### config.mk
export PLATFORM = ihp-sg13g2
export DESIGN_NAME = rps_match_scorer
export DESIGN_NICKNAME = d
export VERILOG_FILES = /design/src/rtl/rps_pkg.sv /design/src/rtl/rps_sat_counter.sv /design/src/rtl/rps_match_scorer.sv
export SDC_FILE = /design/constraint.sdc
export NUM_CORES = 1
export LEC_CHECK = 0
export ABC_AREA = 1
export BUFFER_PORTS_ARGS = -buffer_cell sg13g2_buf_2
export CORE_AREA = 20 20 83 86
export DETAILED_ROUTE_END_ITERATION = 10
export DIE_AREA = 0 0 103 106
export PLACE_DENSITY = 0.81
export SLEW_MARGIN = 20
export SYNTH_ARGS = -nofsm -noshare
export SYNTH_HDL_FRONTEND = slang
export SYNTH_SLANG_ARGS = --single-unit
export TNS_END_PERCENT = 1
### constraint.sdc
create_clock -name clk -period 1.45 [get_ports clk]
set_input_delay 0 -clock clk [delete_from_list [all_inputs] [get_ports clk]]
set_output_delay 0 -clock clk [all_outputs]
set_load 0.03 [all_outputs]
### src/rtl/rps_pkg.sv
`default_nettype none
// +--------------------------------------------------------------------+
// | rps_pkg: shared round-result, match-state and winner codes         |
// | Revision: 1.0                                                      |
// +--------------------------------------------------------------------+
package rps_pkg;
  localparam logic [1:0] RES_TIE  = 2'b00;
  localparam logic [1:0] RES_P1   = 2'b01;
  localparam logic [1:0] RES_P2   = 2'b10;
  localparam logic [1:0] RES_INV  = 2'b11;

  localparam logic [1:0] MS_IDLE  = 2'b00;
  localparam logic [1:0] MS_PLAY  = 2'b01;
  localparam logic [1:0] MS_DONE  = 2'b10;

  localparam logic [1:0] WIN_DRAW = 2'b00;
  localparam logic [1:0] WIN_P1   = 2'b01;
  localparam logic [1:0] WIN_P2   = 2'b10;
endpackage
`default_nettype wire

### src/rtl/rps_sat_counter.sv
`default_nettype none
// +--------------------------------------------------------------------+
// | rps_sat_counter: W-bit counter with clear, increment and optional  |
// | saturation at all-ones.                        Revision: 1.0       |
// +--------------------------------------------------------------------+
module rps_sat_counter #(
  parameter int W        = 3,
  parameter bit SATURATE = 1'b0
) (
  input  logic         clk,
  input  logic         reset,
  input  logic         clear,
  input  logic         inc,
  output logic [W-1:0] count
);
  always_ff @(posedge clk) begin
    if (reset || clear) begin
      count <= '0;
    end else if (inc && !(SATURATE && (&count))) begin
      count <= count + W'(1);
    end
  end
endmodule
`default_nettype wire

### src/rtl/rps_match_scorer.sv
`default_nettype none
// +--------------------------------------------------------------------+
// | rps_match_scorer: accumulates round verdicts into a match result.  |
// | Optional RPS_SCORE_HISTORY_EN adds last-4-rounds history output.   |
// | Revision: 1.0                                                      |
// +--------------------------------------------------------------------+
module rps_match_scorer
  import rps_pkg::*;
#(
  parameter int WIN_TARGET = 2,
  parameter int MAX_ROUNDS = 5,
  parameter int SCORE_W    = 3
) (
  input  logic               clk,
  input  logic               reset,
  input  logic               new_match,
  input  logic               result_valid,
  input  logic [1:0]         result,
  output logic [SCORE_W-1:0] p1_score,
  output logic [SCORE_W-1:0] p2_score,
  output logic [SCORE_W-1:0] round_cnt,
  output logic [SCORE_W-1:0] invalid_cnt,
  output logic [1:0]         match_state,
  output logic               match_done,
  output logic [1:0]         match_winner
`ifdef RPS_SCORE_HISTORY_EN
  ,
  output logic [7:0]         history
`endif
);
  localparam logic [SCORE_W-1:0] c_win_target = SCORE_W'(WIN_TARGET);
  localparam logic [SCORE_W-1:0] c_max_rounds = SCORE_W'(MAX_ROUNDS);

  logic [1:0]         r_state;
  logic [1:0]         w_state_next;
  logic [1:0]         r_winner;
  logic [1:0]         w_winner_next;
  logic               w_play_res;
  logic               w_p1_inc, w_p2_inc, w_rnd_inc, w_inv_inc;
  logic [SCORE_W-1:0] w_p1_post, w_p2_post, w_rnd_post;

  // new_match outranks any result arriving in the same cycle
  assign w_play_res = (r_state == MS_PLAY) && result_valid && !new_match;
  assign w_p1_inc   = w_play_res && (result == RES_P1);
  assign w_p2_inc   = w_play_res && (result == RES_P2);
  assign w_inv_inc  = w_play_res && (result == RES_INV);
  assign w_rnd_inc  = w_play_res && (result != RES_INV);

  assign w_p1_post  = p1_score  + SCORE_W'(w_p1_inc);
  assign w_p2_post  = p2_score  + SCORE_W'(w_p2_inc);
  assign w_rnd_post = round_cnt + SCORE_W'(w_rnd_inc);

  rps_sat_counter #(.W(SCORE_W), .SATURATE(1'b0)) u_p1_cnt (
    .clk(clk), .reset(reset), .clear(new_match), .inc(w_p1_inc), .count(p1_score));
  rps_sat_counter #(.W(SCORE_W), .SATURATE(1'b0)) u_p2_cnt (
    .clk(clk), .reset(reset), .clear(new_match), .inc(w_p2_inc), .count(p2_score));
  rps_sat_counter #(.W(SCORE_W), .SATURATE(1'b0)) u_rnd_cnt (
    .clk(clk), .reset(reset), .clear(new_match), .inc(w_rnd_inc), .count(round_cnt));
  rps_sat_counter #(.W(SCORE_W), .SATURATE(1'b1)) u_inv_cnt (
    .clk(clk), .reset(reset), .clear(new_match), .inc(w_inv_inc), .count(invalid_cnt));

  always_ff @(posedge clk) begin
    if (reset) begin
      r_state  <= MS_IDLE;
      r_winner <= WIN_DRAW;
    end else begin
      r_state  <= w_state_next;
      r_winner <= w_winner_next;
    end
  end

  // Match end is judged on post-update counts so done rises with the deciding score
  always_comb begin
    w_state_next = MS_IDLE;
    if (new_match) begin
      w_state_next = MS_PLAY;
    end else begin
      case (r_state)
        MS_IDLE: w_state_next = MS_IDLE;
        MS_PLAY: begin
          if ((w_p1_post == c_win_target) || (w_p2_post == c_win_target) ||
              (w_rnd_post == c_max_rounds))
            w_state_next = MS_DONE;
          else
            w_state_next = MS_PLAY;
        end
        MS_DONE: w_state_next = MS_DONE;
        default: w_state_next = MS_IDLE;
      endcase
    end
  end

  always_comb begin
    w_winner_next = WIN_DRAW;
    if (w_state_next == MS_DONE) begin
      if (r_state == MS_DONE)            w_winner_next = r_winner;
      else if (w_p1_post == c_win_target) w_winner_next = WIN_P1;
      else if (w_p2_post == c_win_target) w_winner_next = WIN_P2;
      else if (w_p1_post > w_p2_post)     w_winner_next = WIN_P1;
      else if (w_p2_post > w_p1_post)     w_winner_next = WIN_P2;
      else                                w_winner_next = WIN_DRAW;
    end
  end

  always_comb begin
    match_state  = r_state;
    match_done   = (r_state == MS_DONE);
    match_winner = r_winner;
  end

`ifdef RPS_SCORE_HISTORY_EN
  always_ff @(posedge clk) begin
    if (reset || new_match) begin
      history <= '0;
    end else if (w_rnd_inc) begin
      history <= {history[5:0], result};
    end
  end
`endif
endmodule
`default_nettype wire

==> metrics.csv, run 1 <==
stage;metric;value;unit
synth;post-synth design cell area;1930;um2
clock_tree;clock root buffer master;sg13g2_buf_2;
timing;headroom to the max-slew limit;91.3;%
timing;final period utilization;91.7;%
synth;number of distinct library cell variants in the gate-level netlist after synthesis;25;
grt;total track usage;5.15;%
synth;library cell occupying the most area in the post-synthesis netlist;sg13g2_dfrbpq_1;
synth;portion of the post-synthesis area used by sequential elements;40.6;%
timing;setup TNS;0;ns
critical_path;worst setup path category;in2reg;
detailed_routing;via count normalized by instance count;5.14;
timing;fmax;752;MHz
grt;remaining global-route overflow;0;
timing;Final Hold Viols;0;
die;vertical die dimension;106;um
worst_hold_path;hold path start;result[1];
die;number of placed I/O pins;23;
detailed_routing;ANT nets after route;0;
grt;initial antenna violation count;0;
layout;area grow syn2layout;21.5;%
synth;main area contributors after synthesis;sg13g2_dfrbpq_1, sg13g2_nand2_2, sg13g2_nand2_1;
placed_design;total of buffers placed on input and output ports;22;
synth;primary flip-flop cell chosen by synthesis mapping;sg13g2_dfrbpq_1;
critical_path;Req. time, crit path;1.52;ns
clock_tree;TritonCTS clock tree;built;
grt;largest net degree at the start of global routing;8;
clock_tree;cts repair resizes;0;
layout;diode count;0;
critical_path;Setup crit start;new_match;
detailed_routing;drt wl/cell;19.5;um
critical_path;Crit Reg-Reg Startpoint;match_state[0]$_SDFF_PP0_;
power_and_ir_drop;power consumption;807;uW
detailed_routing;Remaining DRCs;0;
detailed_routing;DRC violation total after the first TritonRoute iteration;139;
critical_path;largest fanout of any net on the critical path;5;
timing;number of endpoints failing setup at the final stage;0;
synth;warning count from the yosys run;1;
layout;fin cells;191;
timing;number of slew-limit violations in the final report;0;
placed_design;detailed placement HPWL;3.05;mm
timing;Least-Margin Pin Slew;0.217;ns
timing;final period demand of the worst path;1.33;ns
synth;flops & latches, synth;16;
power_and_ir_drop;Power Dens Cells;344;nW/um2
clock_tree;level count of the clock H-tree;2;
critical_path;critical path endpoint category;flip-flop;
layout;fraction of layout instances using a drive strength above 1;33.0;%
grt;number of global-route vias before repair;982;
clock_tree;Clock Sinks;16;
timing;worst setup skew after layout;0.00422;ns
die;Row Count;16;
placed_design;final weighted congestion in routability-driven placement;0.499;
timing;number of max-fanout violations in the final report;0;
die;area inside the core boundary;3770;um2
layout;final std cell area, no fill;2350;um2
synth;area fraction of the dominant cell type after synthesis;40.6;%
worst_hold_path;class of the worst hold path;in2reg;
power_and_ir_drop;Leak Pwr;0.0964;uW
die;Die X-Extent;103;um
clock_tree;clock transition time at the flip-flop clock pins of the worst setup and hold paths;0.04;ns
timing;worst-case hold slack;0.139;ns
die;Initial Util;51.2;%
grt;wire length of the first global-routing pass;5.96;mm
clock_tree;number of buffers between clock root and the deepest sink;2;
synth;Gate Count Post-Synth;144;
detailed_routing;routed vias;981;
critical_path;category of the worst setup path launch point;input pin;
die;die area;10900;um2
layout;count of nets after finishing;199;
flow_run;Max-Cap Viols;0;
clock_tree;clock buffers created by TritonCTS;5;
critical_path;Worst EP arrival;1.40;ns
detailed_routing;wire length after detailed routing;3.72;mm
synth;mean instance size in the synthesized netlist;13.4;um2
power_and_ir_drop;Peak supply drop;2.06;mV
placed_design;placed cell areas;2260;um2
detailed_routing;total iterations of the first detailed-routing run;4;
clock_tree;clock network latency to the later pin of the worst-skew pair;0.18;ns
placed_design;number of cells in the design after placement;183;
critical_path;depth of the worst register-to-register path;12;
worst_hold_path;Hold Crit Depth;5;
die;number of tap instances;0;
status;outcome;completed;
==> path summary, 6_finish.rpt <==
| kind | to | slack (ns) |
|---|---|---|
| max | match_winner[1]$_SDFFE_PP0N_ | 0.12 |
| max reg2reg | match_winner[0]$_SDFFE_PP0N_ | 0.13 |
| min reg2reg | u_inv_cnt.count[2]$_SDFFE_PP0P_ | 0.31 |
| min | u_inv_cnt.count[2]$_SDFFE_PP0P_ | 0.14 |
==> metrics by stage <==
| step | worst slack, ns | utilization [%] |
|---|---|---|
| 2_1_floorplan | 0.222 | - |
| 3_3_place_gp | 0.185 | 59.8 |
| 3_5_place_dp | 0.130 | 59.8 |
| 4_1_cts | 0.106 | 61.4 |
| 5_1_grt | -0.00299 | 62.2 |
| 6_report | 0.120 | 62.2 |
==> cell usage after synthesis, types with 3 or more instances <==
library cell and n:
sg13g2_nand2_2 15, sg13g2_xnor2_1 5, sg13g2_inv_2 4, sg13g2_nand3_1 8, sg13g2_dfrbpq_1 16, sg13g2_and3_1 3, sg13g2_nor2_1 20, sg13g2_nand2_1 21
sg13g2_a21oi_1 7, sg13g2_o21ai_1 3, sg13g2_nor2b_1 4, sg13g2_nor2_2 10, sg13g2_inv_1 13
==> state kept, by name (all words and copies together), names as in the netlist <==
signal	flops
match_winner	2
match_state	2
u_inv_cnt.count	3
u_p2_cnt.count	3
u_p1_cnt.count	3
u_rnd_cnt.count	3
==> cell usage in the layout, fill, tap and decap left out, types with 2 or more instances in the layout <==
cell type and count:
sg13g2_o21ai_1 3, sg13g2_nor3_1 2, sg13g2_a21oi_1 7, sg13g2_inv_2 4
sg13g2_nor2_1 20, sg13g2_dfrbpq_1 16, sg13g2_nand3_1 8, sg13g2_nor2b_2 2
sg13g2_buf_2 27, sg13g2_tiehi 16, sg13g2_dlygate4sd3_1 2, sg13g2_nand2_1 21
sg13g2_nor2b_1 4, sg13g2_buf_1 2, sg13g2_inv_4 2, sg13g2_xnor2_1 5
sg13g2_nor2_2 10, sg13g2_and3_1 3, sg13g2_inv_1 13, sg13g2_nand2_2 15
==> worst max-delay path, cell delays in order <==
cell                  delay, ns
sg13g2_dlygate4sd3_1       0.36
sg13g2_buf_2               0.10
sg13g2_inv_4               0.03
sg13g2_nand2_1             0.06
sg13g2_nor2_2              0.09
sg13g2_buf_1               0.14
sg13g2_nand3_1             0.10
sg13g2_nand2_2             0.09
sg13g2_nor2_1              0.07
sg13g2_nor2_2              0.08
sg13g2_nand2_2             0.05
sg13g2_nand2_2             0.04
sg13g2_nand2_2             0.06
sg13g2_nor2_2              0.06
sg13g2_nor2b_2             0.03
sg13g2_nor2b_2             0.04
==> cells by family after synthesis <==
| family | Yosys count | synth area share (%) |
|---|---|---|
| other cells | 1 | 0.376 |
| compound gates | 11 | 5.45 |
| xor+xnor | 6 | 4.51 |
| flops | 16 | 40.6 |
| simple gates | 91 | 42.8 |
| buf+inv | 19 | 6.29 |
==> final cells by class <==
cell class | count | area (um2)
sequential | 16 | 784
multi-input combinational | 108 | 1020
tie | 16 | 116
fill | 228 | 1430
inverter | 19 | 122
clock buffer | 5 | 45.4
timing repair buffer | 27 | 261
==> metal layers <==
layer | wire length [um] | part of all wire [%] | vias to the layer above | track usage (%)
Metal5 | 0 | 0 | - | 0
Metal4 | 171 | 4.6 | 0 | 0
Metal3 | 1440 | 39 | 29 | 6.81
Metal1 | - | - | 538 | -
Metal2 | 2110 | 57 | 414 | 15.1
==> what timing repair did <==
item | in CTS | in global routing
endpoints found under the hold margin | 1 | 1
hold buffers | 1 | 1
setup buffers | 0 | 1
setup endpoints to repair | 0 | 2
==> report_power, final <==
group	internal (uW)	switching, uW
registers	598	1.89
logic	17.6	31.9
clock network	68.0	90.2
total	683	124
Note: power is estimated with default switching activity, not from simulation.
==> run 2, diff against run 1 <==
Settings changed: GPL_TIMING_DRIVEN set to 0, HOLD_SLACK_MARGIN set to 0.12.
==> run 2 against run 1 <==
Net effect: sequential power about the same; cell count increased by 0.52%; fmax decreased by 3.1%; setup slack got worse by 0.042 ns; design area increased by 0.62%; die area unchanged.
==> metrics.csv, run 2 (synthesis results as in run 1) <==
stage;metric;value;unit;change
status;outcome;completed;;
critical_path;slowest stage delay, CP;0.36;ns;about the same
critical_path;depth of the worst register-to-register path;11;;-1
die;die area;10900;um2;unchanged
placed_design;final weighted congestion in routability-driven placement;0.497;;-0.32%
critical_path;Crit Reg-Reg Startpoint;match_state[0]$_SDFF_PP0_;;
critical_path;Setup crit start;new_match;;
detailed_routing;drt wl/cell;19.2;um;-1.3%
layout;final std cell area, no fill;2360;um2;+0.62%
die;Initial Util;51.2;%;unchanged
critical_path;largest fanout of any net on the critical path;6;;+1
power_and_ir_drop;power consumption;817;uW;+1.2%
grt;initial antenna violation count;0;;unchanged
worst_hold_path;hold path start;result[1];;
timing;final period demand of the worst path;1.37;ns;+0.0425 ns
grt;number of global-route vias before repair;1036;;+5.5%
detailed_routing;Remaining DRCs;0;;unchanged
clock_tree;TritonCTS clock tree;built;;
grt;wire length of the first global-routing pass;6.13;mm;+2.8%
die;Die X-Extent;103;um;unchanged
grt;remaining global-route overflow;0;;unchanged
power_and_ir_drop;Leak Pwr;0.0984;uW;+2.0%
die;number of placed I/O pins;23;;unchanged
clock_tree;Clock Sinks;16;;unchanged
clock_tree;clock buffers created by TritonCTS;5;;unchanged
placed_design;detailed placement HPWL;2.92;mm;-4.2%
detailed_routing;length of routed Metal3 wiring;1.41;mm;-1.9%
detailed_routing;total iterations of the first detailed-routing run;4;;unchanged
critical_path;R2R setup slack;0.12;ns;about the same
detailed_routing;via count normalized by instance count;5.14;;about the same
layout;fraction of layout instances using a drive strength above 1;34.4;%;+1.4 points
flow_run;Max-Cap Viols;0;;unchanged
critical_path;Worst EP arrival;1.44;ns;+0.04 ns
critical_path;worst setup path category;in2reg;;
timing;fmax;729;MHz;-3.1%
critical_path;Req. time, crit path;1.51;ns;about the same
clock_tree;clock network latency to the later pin of the worst-skew pair;0.19;ns;about the same
detailed_routing;wire length on Metal4;136;um;-20%
clock_tree;clock transition time at the flip-flop clock pins of the worst setup and hold paths;0.05;ns;about the same
placed_design;total of buffers placed on input and output ports;22;;unchanged
detailed_routing;wire length after detailed routing;3.69;mm;-0.78%
critical_path;crit-path most repeated cell;sg13g2_nand2_2;;
die;number of tap instances;0;;unchanged
power_and_ir_drop;Peak supply drop;4.55;mV;+120%
critical_path;category of the worst setup path launch point;input pin;;
die;Row Count;16;;unchanged
timing;final period utilization;94.6;%;+2.9 points
detailed_routing;routed vias;987;;+0.61%
timing;number of slew-limit violations in the final report;0;;unchanged
layout;count of nets after finishing;200;;+0.50%
layout;top library cells by usage in the layout, fill and taps aside;sg13g2_buf_2, sg13g2_nand2_1, sg13g2_nor2_1;;
clock_tree;number of buffers between clock root and the deepest sink;2;;unchanged
critical_path;cell-by-cell trace of the critical path;dlygate4sd3_1 > buf_2 > inv_4 > nand2_1 > nor2_2 > nand2_2 > nand2_2 > nand2_2 > inv_1 > nand3b_1 > nand3_1 > nand2_1 > a21oi_2 > nor2b_1;;
detailed_routing;DRC violation total after the first TritonRoute iteration;74;;-47%
die;vertical die dimension;106;um;unchanged
timing;Least-Margin Pin Slew;0.225;ns;+0.00752 ns
layout;area grow syn2layout;22.3;%;
placed_design;worst slack at placement;0.115;ns;-0.0151 ns
detailed_routing;post-route Metal2 wirelength;2.14;mm;+1.7%
detailed_routing;ANT nets after route;0;;unchanged
critical_path;critical path endpoint category;flip-flop;;
clock_tree;clock root buffer master;sg13g2_buf_2;;
critical_path;worst flop-to-flop path endpoint;match_winner[0]$_SDFFE_PP0N_;;
die;area inside the core boundary;3770;um2;unchanged
clock_tree;level count of the clock H-tree;2;;unchanged
timing;headroom to the max-slew limit;91.0;%;-0.30 points
timing;number of max-fanout violations in the final report;0;;unchanged
timing;Final Hold Viols;0;;unchanged
layout;diode count;0;;unchanged
critical_path;slowest cell on the critical path;sg13g2_dlygate4sd3_1;;
grt;total track usage;5.21;%;+0.058 points
grt;largest net degree at the start of global routing;9;;+1
layout;number of fill cells in the layout;218;;-4.4%
placed_design;placed cell areas;2250;um2;-0.32%
power_and_ir_drop;Power Dens Cells;346;nW/um2;+0.60%
worst_hold_path;class of the worst hold path;in2reg;;
timing;crit path setup slack, layout;0.0777;ns;-0.0425 ns
critical_path;end point of the critical path;match_winner[0]$_SDFFE_PP0N_;;
layout;most common cell after layout, fill and taps aside;sg13g2_buf_2;;
timing;worst setup skew after layout;0.00835;ns;+0.00414 ns
timing;number of endpoints failing setup at the final stage;0;;unchanged
-- run 2: cell count changes in the layout (fill, tap and decap cells not counted) --
cell,delta
sg13g2_inv_1,-1
sg13g2_inv_2,+1
sg13g2_dfrbpq_2,+1
sg13g2_nor2b_2,+1
sg13g2_dfrbpq_1,-1
sg13g2_nor2b_1,-1
sg13g2_buf_1,+1
-- run 2: cell type report --
| type | count | area [um2] | share of cell area (%) |
|---|---|---|---|
| multi-input cells | 108 | 1020 | 43.3 |
| flip-flops and latches | 16 | 786 | 33.3 |
| repair buffers | 28 | 269 | 11.4 |
| inverters | 19 | 123 | 5.22 |
| tie cells | 16 | 116 | 4.92 |
| clock buffers | 5 | 45.4 | 1.92 |
-- run 2: worst min path at each step --
| stage | endpoint | depth (start not counted) |
|---|---|---|
| 6_report | u_inv_cnt.count[2]$_SDFFE_PP0P_ | 5 |
| 5_1_grt | u_inv_cnt.count[2]$_SDFFE_PP0P_ | 5 |
| 4_1_cts | u_inv_cnt.count[2]$_SDFFE_PP0P_ | 5 |
| 3_5_place_dp | match_state[0]$_SDFF_PP0_ | 2 |
| 3_3_place_gp | match_state[0]$_SDFF_PP0_ | 2 |
| 2_1_floorplan | match_state[0]$_SDFF_PP0_ | 1 |
-- run 2: repair_timing --
action,CTS,global route
setup endpoints to repair,0,2
hold buffers,2,0
setup buffers,0,3
hold endpoints to repair,6,0
gates resized for setup,0,3
-- run 2: report_power, final --
group	switching [uW]	internal [uW]
clock network	98.4	68.2
logic	32.7	18.0
registers	2.11	598
total	133	684
-- run 2: worst max-delay path, delay by kind of cell --
kind,cells,cell delay (ns)
simple gates,9,0.80
buf+inv,4,0.54
compound gates,1,0.09
-- run 2: routing by layer --
layer | share of wire (%) | global-route usage, % | up-vias
Metal1 | - | - | 540
Metal2 | 58 | 14.6 | 424
Metal3 | 38 | 7.31 | 23
Metal4 | 3.7 | 0.0920 | 0
Metal5 | 0 | 0 | -
-- run 2: metrics by stage --
step                      TNS, ns  hold WS [ns]  instances  utilization, %
after floorplan                 0        0.0527        159               -
after CTS                       0         0.135        189            61.6
final                           0         0.144        192            62.6
after global routing      -0.0486         0.149        192            62.6
after global placement          0         0.124        181            59.4
after detailed placement        0         0.125        182            59.6
==> run 3, diff against run 2 <==
Settings changed: PLACE_DENSITY 0.81 to 0.7.
==> run 3 against run 2 <==
Net effect: non-clock buffer count rose by 5; die area unchanged; worst hold slack better by 0.030 ns; sequential power is essentially flat; critical endpoint unchanged; total power decreased by 0.22%; sequential share of layout area fell by 0.73 points; clock-buffer cell count unchanged; flip-flop and latch count stayed put; setup slack improved by 0.051 ns; first-iteration DRC count is 35% lower; combinational power up 6.1%; clock power shrank 2%.
==> metrics.csv, run 3 (synthesis results as in run 1) <==
stage;metric;value;unit;change
status;outcome;completed;;
timing;setup repair after global routing missed its margin;false;;
grt;largest net degree at the start of global routing;9;;unchanged
critical_path;Req. time, crit path;1.52;ns;about the same
die;Row Count;16;;unchanged
timing;Final Hold Viols;0;;unchanged
critical_path;Worst EP arrival;1.39;ns;-0.05 ns
layout;top library cells by usage in the layout, fill and taps aside;sg13g2_buf_2, sg13g2_nand2_1, sg13g2_nor2_1;;
power_and_ir_drop;relative contribution of the clock network to total power;19.9;%;-0.5 points
clock_tree;number of buffers between clock root and the deepest sink;2;;unchanged
clock_tree;clock root buffer master;sg13g2_buf_2;;
critical_path;critical path's top delay family;simple AND/OR/NAND/NOR gates;;
die;number of tap instances;0;;unchanged
timing;final period demand of the worst path;1.32;ns;-0.0511 ns
layout;fraction of layout instances using a drive strength above 1;32.0;%;-2.4 points
power_and_ir_drop;Leak Pwr;0.0965;uW;-1.9%
detailed_routing;total iterations of the first detailed-routing run;4;;unchanged
timing;fmax;757;MHz;+3.9%
grt;initial antenna violation count;0;;unchanged
grt;total track usage;5.03;%;-0.18 points
detailed_routing;via count normalized by instance count;4.94;;-3.8%
timing;Least-Margin Pin Slew;0.207;ns;-0.0174 ns
grt;wire length of the first global-routing pass;5.88;mm;-4.0%
flow_run;Max-Cap Viols;0;;unchanged
power_and_ir_drop;net switching component of the power;129;uW;-3.3%
placed_design;final weighted congestion in routability-driven placement;0.518;;+4.1%
timing;headroom to the max-slew limit;91.7;%;+0.70 points
critical_path;crit-path most repeated cell;sg13g2_nand2_2;;
detailed_routing;wire length after detailed routing;3.49;mm;-5.5%
layout;area grow syn2layout;24.7;%;
clock_tree;clock network latency to the later pin of the worst-skew pair;0.18;ns;about the same
grt;remaining global-route overflow;0;;unchanged
placed_design;worst slack at placement;0.127;ns;+0.0120 ns
critical_path;critical path endpoint category;flip-flop;;
layout;diode count;0;;unchanged
detailed_routing;DRC violation total after the first TritonRoute iteration;48;;-35%
timing;number of endpoints failing setup at the final stage;0;;unchanged
critical_path;slowest stage delay, CP;0.37;ns;about the same
timing;final period utilization;91.1;%;-3.5 points
detailed_routing;ANT nets after route;0;;unchanged
die;Die X-Extent;103;um;unchanged
critical_path;worst setup path category;in2reg;;
critical_path;category of the worst setup path launch point;input pin;;
power_and_ir_drop;sequential group share of total power;73.5;%;about the same
layout;most common cell after layout, fill and taps aside;sg13g2_buf_2;;
clock_tree;clock buffers created by TritonCTS;5;;unchanged
die;vertical die dimension;106;um;unchanged
timing;setup TNS;0;ns;unchanged
critical_path;buffering stage count on the worst path with inverters included;3;;-1
power_and_ir_drop;switching share of total power;15.8;%;-0.51 points
power_and_ir_drop;power consumption;815;uW;-0.22%
placed_design;total of buffers placed on input and output ports;22;;unchanged
clock_tree;clock transition time at the flip-flop clock pins of the worst setup and hold paths;0.05;ns;about the same
critical_path;slowest cell on the critical path;sg13g2_dlygate4sd3_1;;
power_and_ir_drop;Power Dens Cells;338;nW/um2;-2.2%
timing;worst setup skew after layout;0.00726;ns;-0.00109 ns
layout;count of nets after finishing;205;;+2.5%
detailed_routing;Remaining DRCs;0;;unchanged
die;die area;10900;um2;unchanged
die;area inside the core boundary;3770;um2;unchanged
die;Initial Util;51.2;%;unchanged
timing;number of max-fanout violations in the final report;0;;unchanged
power_and_ir_drop;Peak supply drop;2.00;mV;-56%
detailed_routing;drt wl/cell;17.7;um;-7.9%
timing;crit path setup slack, layout;0.129;ns;+0.0511 ns
clock_tree;Clock Sinks;16;;unchanged
clock_tree;TritonCTS clock tree;built;;
power_and_ir_drop;relative contribution of combinational cells to total power;6.6;%;+0.4 points
power_and_ir_drop;internal power summed over all cells;686;uW;+0.39%
critical_path;cell-by-cell trace of the critical path;dlygate4sd3_1 > buf_2 > nor2_2 > nand3_1 > buf_4 > nand2_1 > nand2_2 > nand2_2 > nand2_2 > a21oi_1 > nand2_2 > nand2_2 > a21oi_1 > nor2b_1;;
layout;number of fill cells in the layout;208;;-4.6%
grt;number of global-route vias before repair;997;;-3.8%
layout;post-layout utilization of the core;63.8;%;+1.2 points
worst_hold_path;class of the worst hold path;in2reg;;
layout;final std cell area, no fill;2410;um2;+2.0%
die;number of placed I/O pins;23;;unchanged
placed_design;detailed placement HPWL;2.80;mm;-4.2%
placed_design;placed cell areas;2250;um2;unchanged
clock_tree;level count of the clock H-tree;2;;unchanged
timing;number of slew-limit violations in the final report;0;;unchanged
detailed_routing;routed vias;974;;-1.3%
critical_path;largest fanout of any net on the critical path;5;;-1
run 3: cell count changes in the layout (fill, tap and decap cells not counted):
| cell | previous run | this run |
|---|---|---|
| sg13g2_buf_1 | 3 | 6 |
| sg13g2_nor2b_1 | 3 | 4 |
| sg13g2_inv_1 | 12 | 13 |
| sg13g2_dfrbpq_2 | 1 | 0 |
| sg13g2_dfrbpq_1 | 15 | 16 |
| sg13g2_dlygate4sd3_1 | 2 | 4 |
| sg13g2_nor2b_2 | 3 | 2 |
| sg13g2_inv_2 | 5 | 4 |
run 3: timing repair:
item,in CTS,in global routing
hold endpoints to repair,6,1
setup buffers,0,6
endpoints found under the setup margin,0,2
hold buffers,2,2
gates resized for setup,0,0
run 3: power by group through the flow:
| stage | logic [uW] | registers, uW | clock network (uW) |
|---|---|---|---|
| final | 53.8 | 599 | 163 |
| after global routing | 59.9 | 597 | 192 |
| after CTS | 48.4 | 599 | 171 |
| after detailed placement | 45.0 | 608 | 0 |
| after global placement | 43.7 | 608 | 0 |
| after floorplan | 26.9 | 610 | 0 |
run 3: layout make-up:
cell class / instances / area (um2) / area share, %
clock buffers: 5 / 45.4 / 1.88
inverters: 19 / 122 / 5.05
multi-input cells: 108 / 1020 / 42.3
flip-flops and latches: 16 / 784 / 32.5
tie cells: 16 / 116 / 4.82
repair buffers: 33 / 323 / 13.4
run 3: final timing paths:
kind | to | startpoint | slack (ns) | depth (start not counted)
worst max-delay path | match_winner[0]$_SDFFE_PP0N_ | result[0] | 0.13 | 14
worst min register to register | u_inv_cnt.count[2]$_SDFFE_PP0P_ | u_inv_cnt.count[2]$_SDFFE_PP0P_ | 0.31 | 2
worst min-delay path | u_inv_cnt.count[0]$_SDFFE_PP0P_ | result[1] | 0.17 | 5
worst max register to register | match_winner[0]$_SDFFE_PP0N_ | match_state[0]$_SDFF_PP0_ | 0.13 | 12
run 3: metrics by stage:
stage,hold WS (ns),cells
2_1_floorplan,0.0527,159
3_3_place_gp,0.121,181
3_5_place_dp,0.134,182
4_1_cts,0.122,189
5_1_grt,0.182,197
6_report,0.174,197
run 3: per-layer routing:
metal / part of all wire (%) / wire (um) / GRT usage, %
Metal5: 0.55 / 19 / 0
Metal4: 2.7 / 93 / 0
Metal2: 59 / 2070 / 14.1
Metal3: 37 / 1310 / 7.08
run 3: tightest hold or removal path: cells and delay by family:
kind                   cells  cell delay (ns)
AOI/OAI and AO/OA          1             0.10
and+or+nand+nor            3             0.15
buffers and inverters      1             0.07
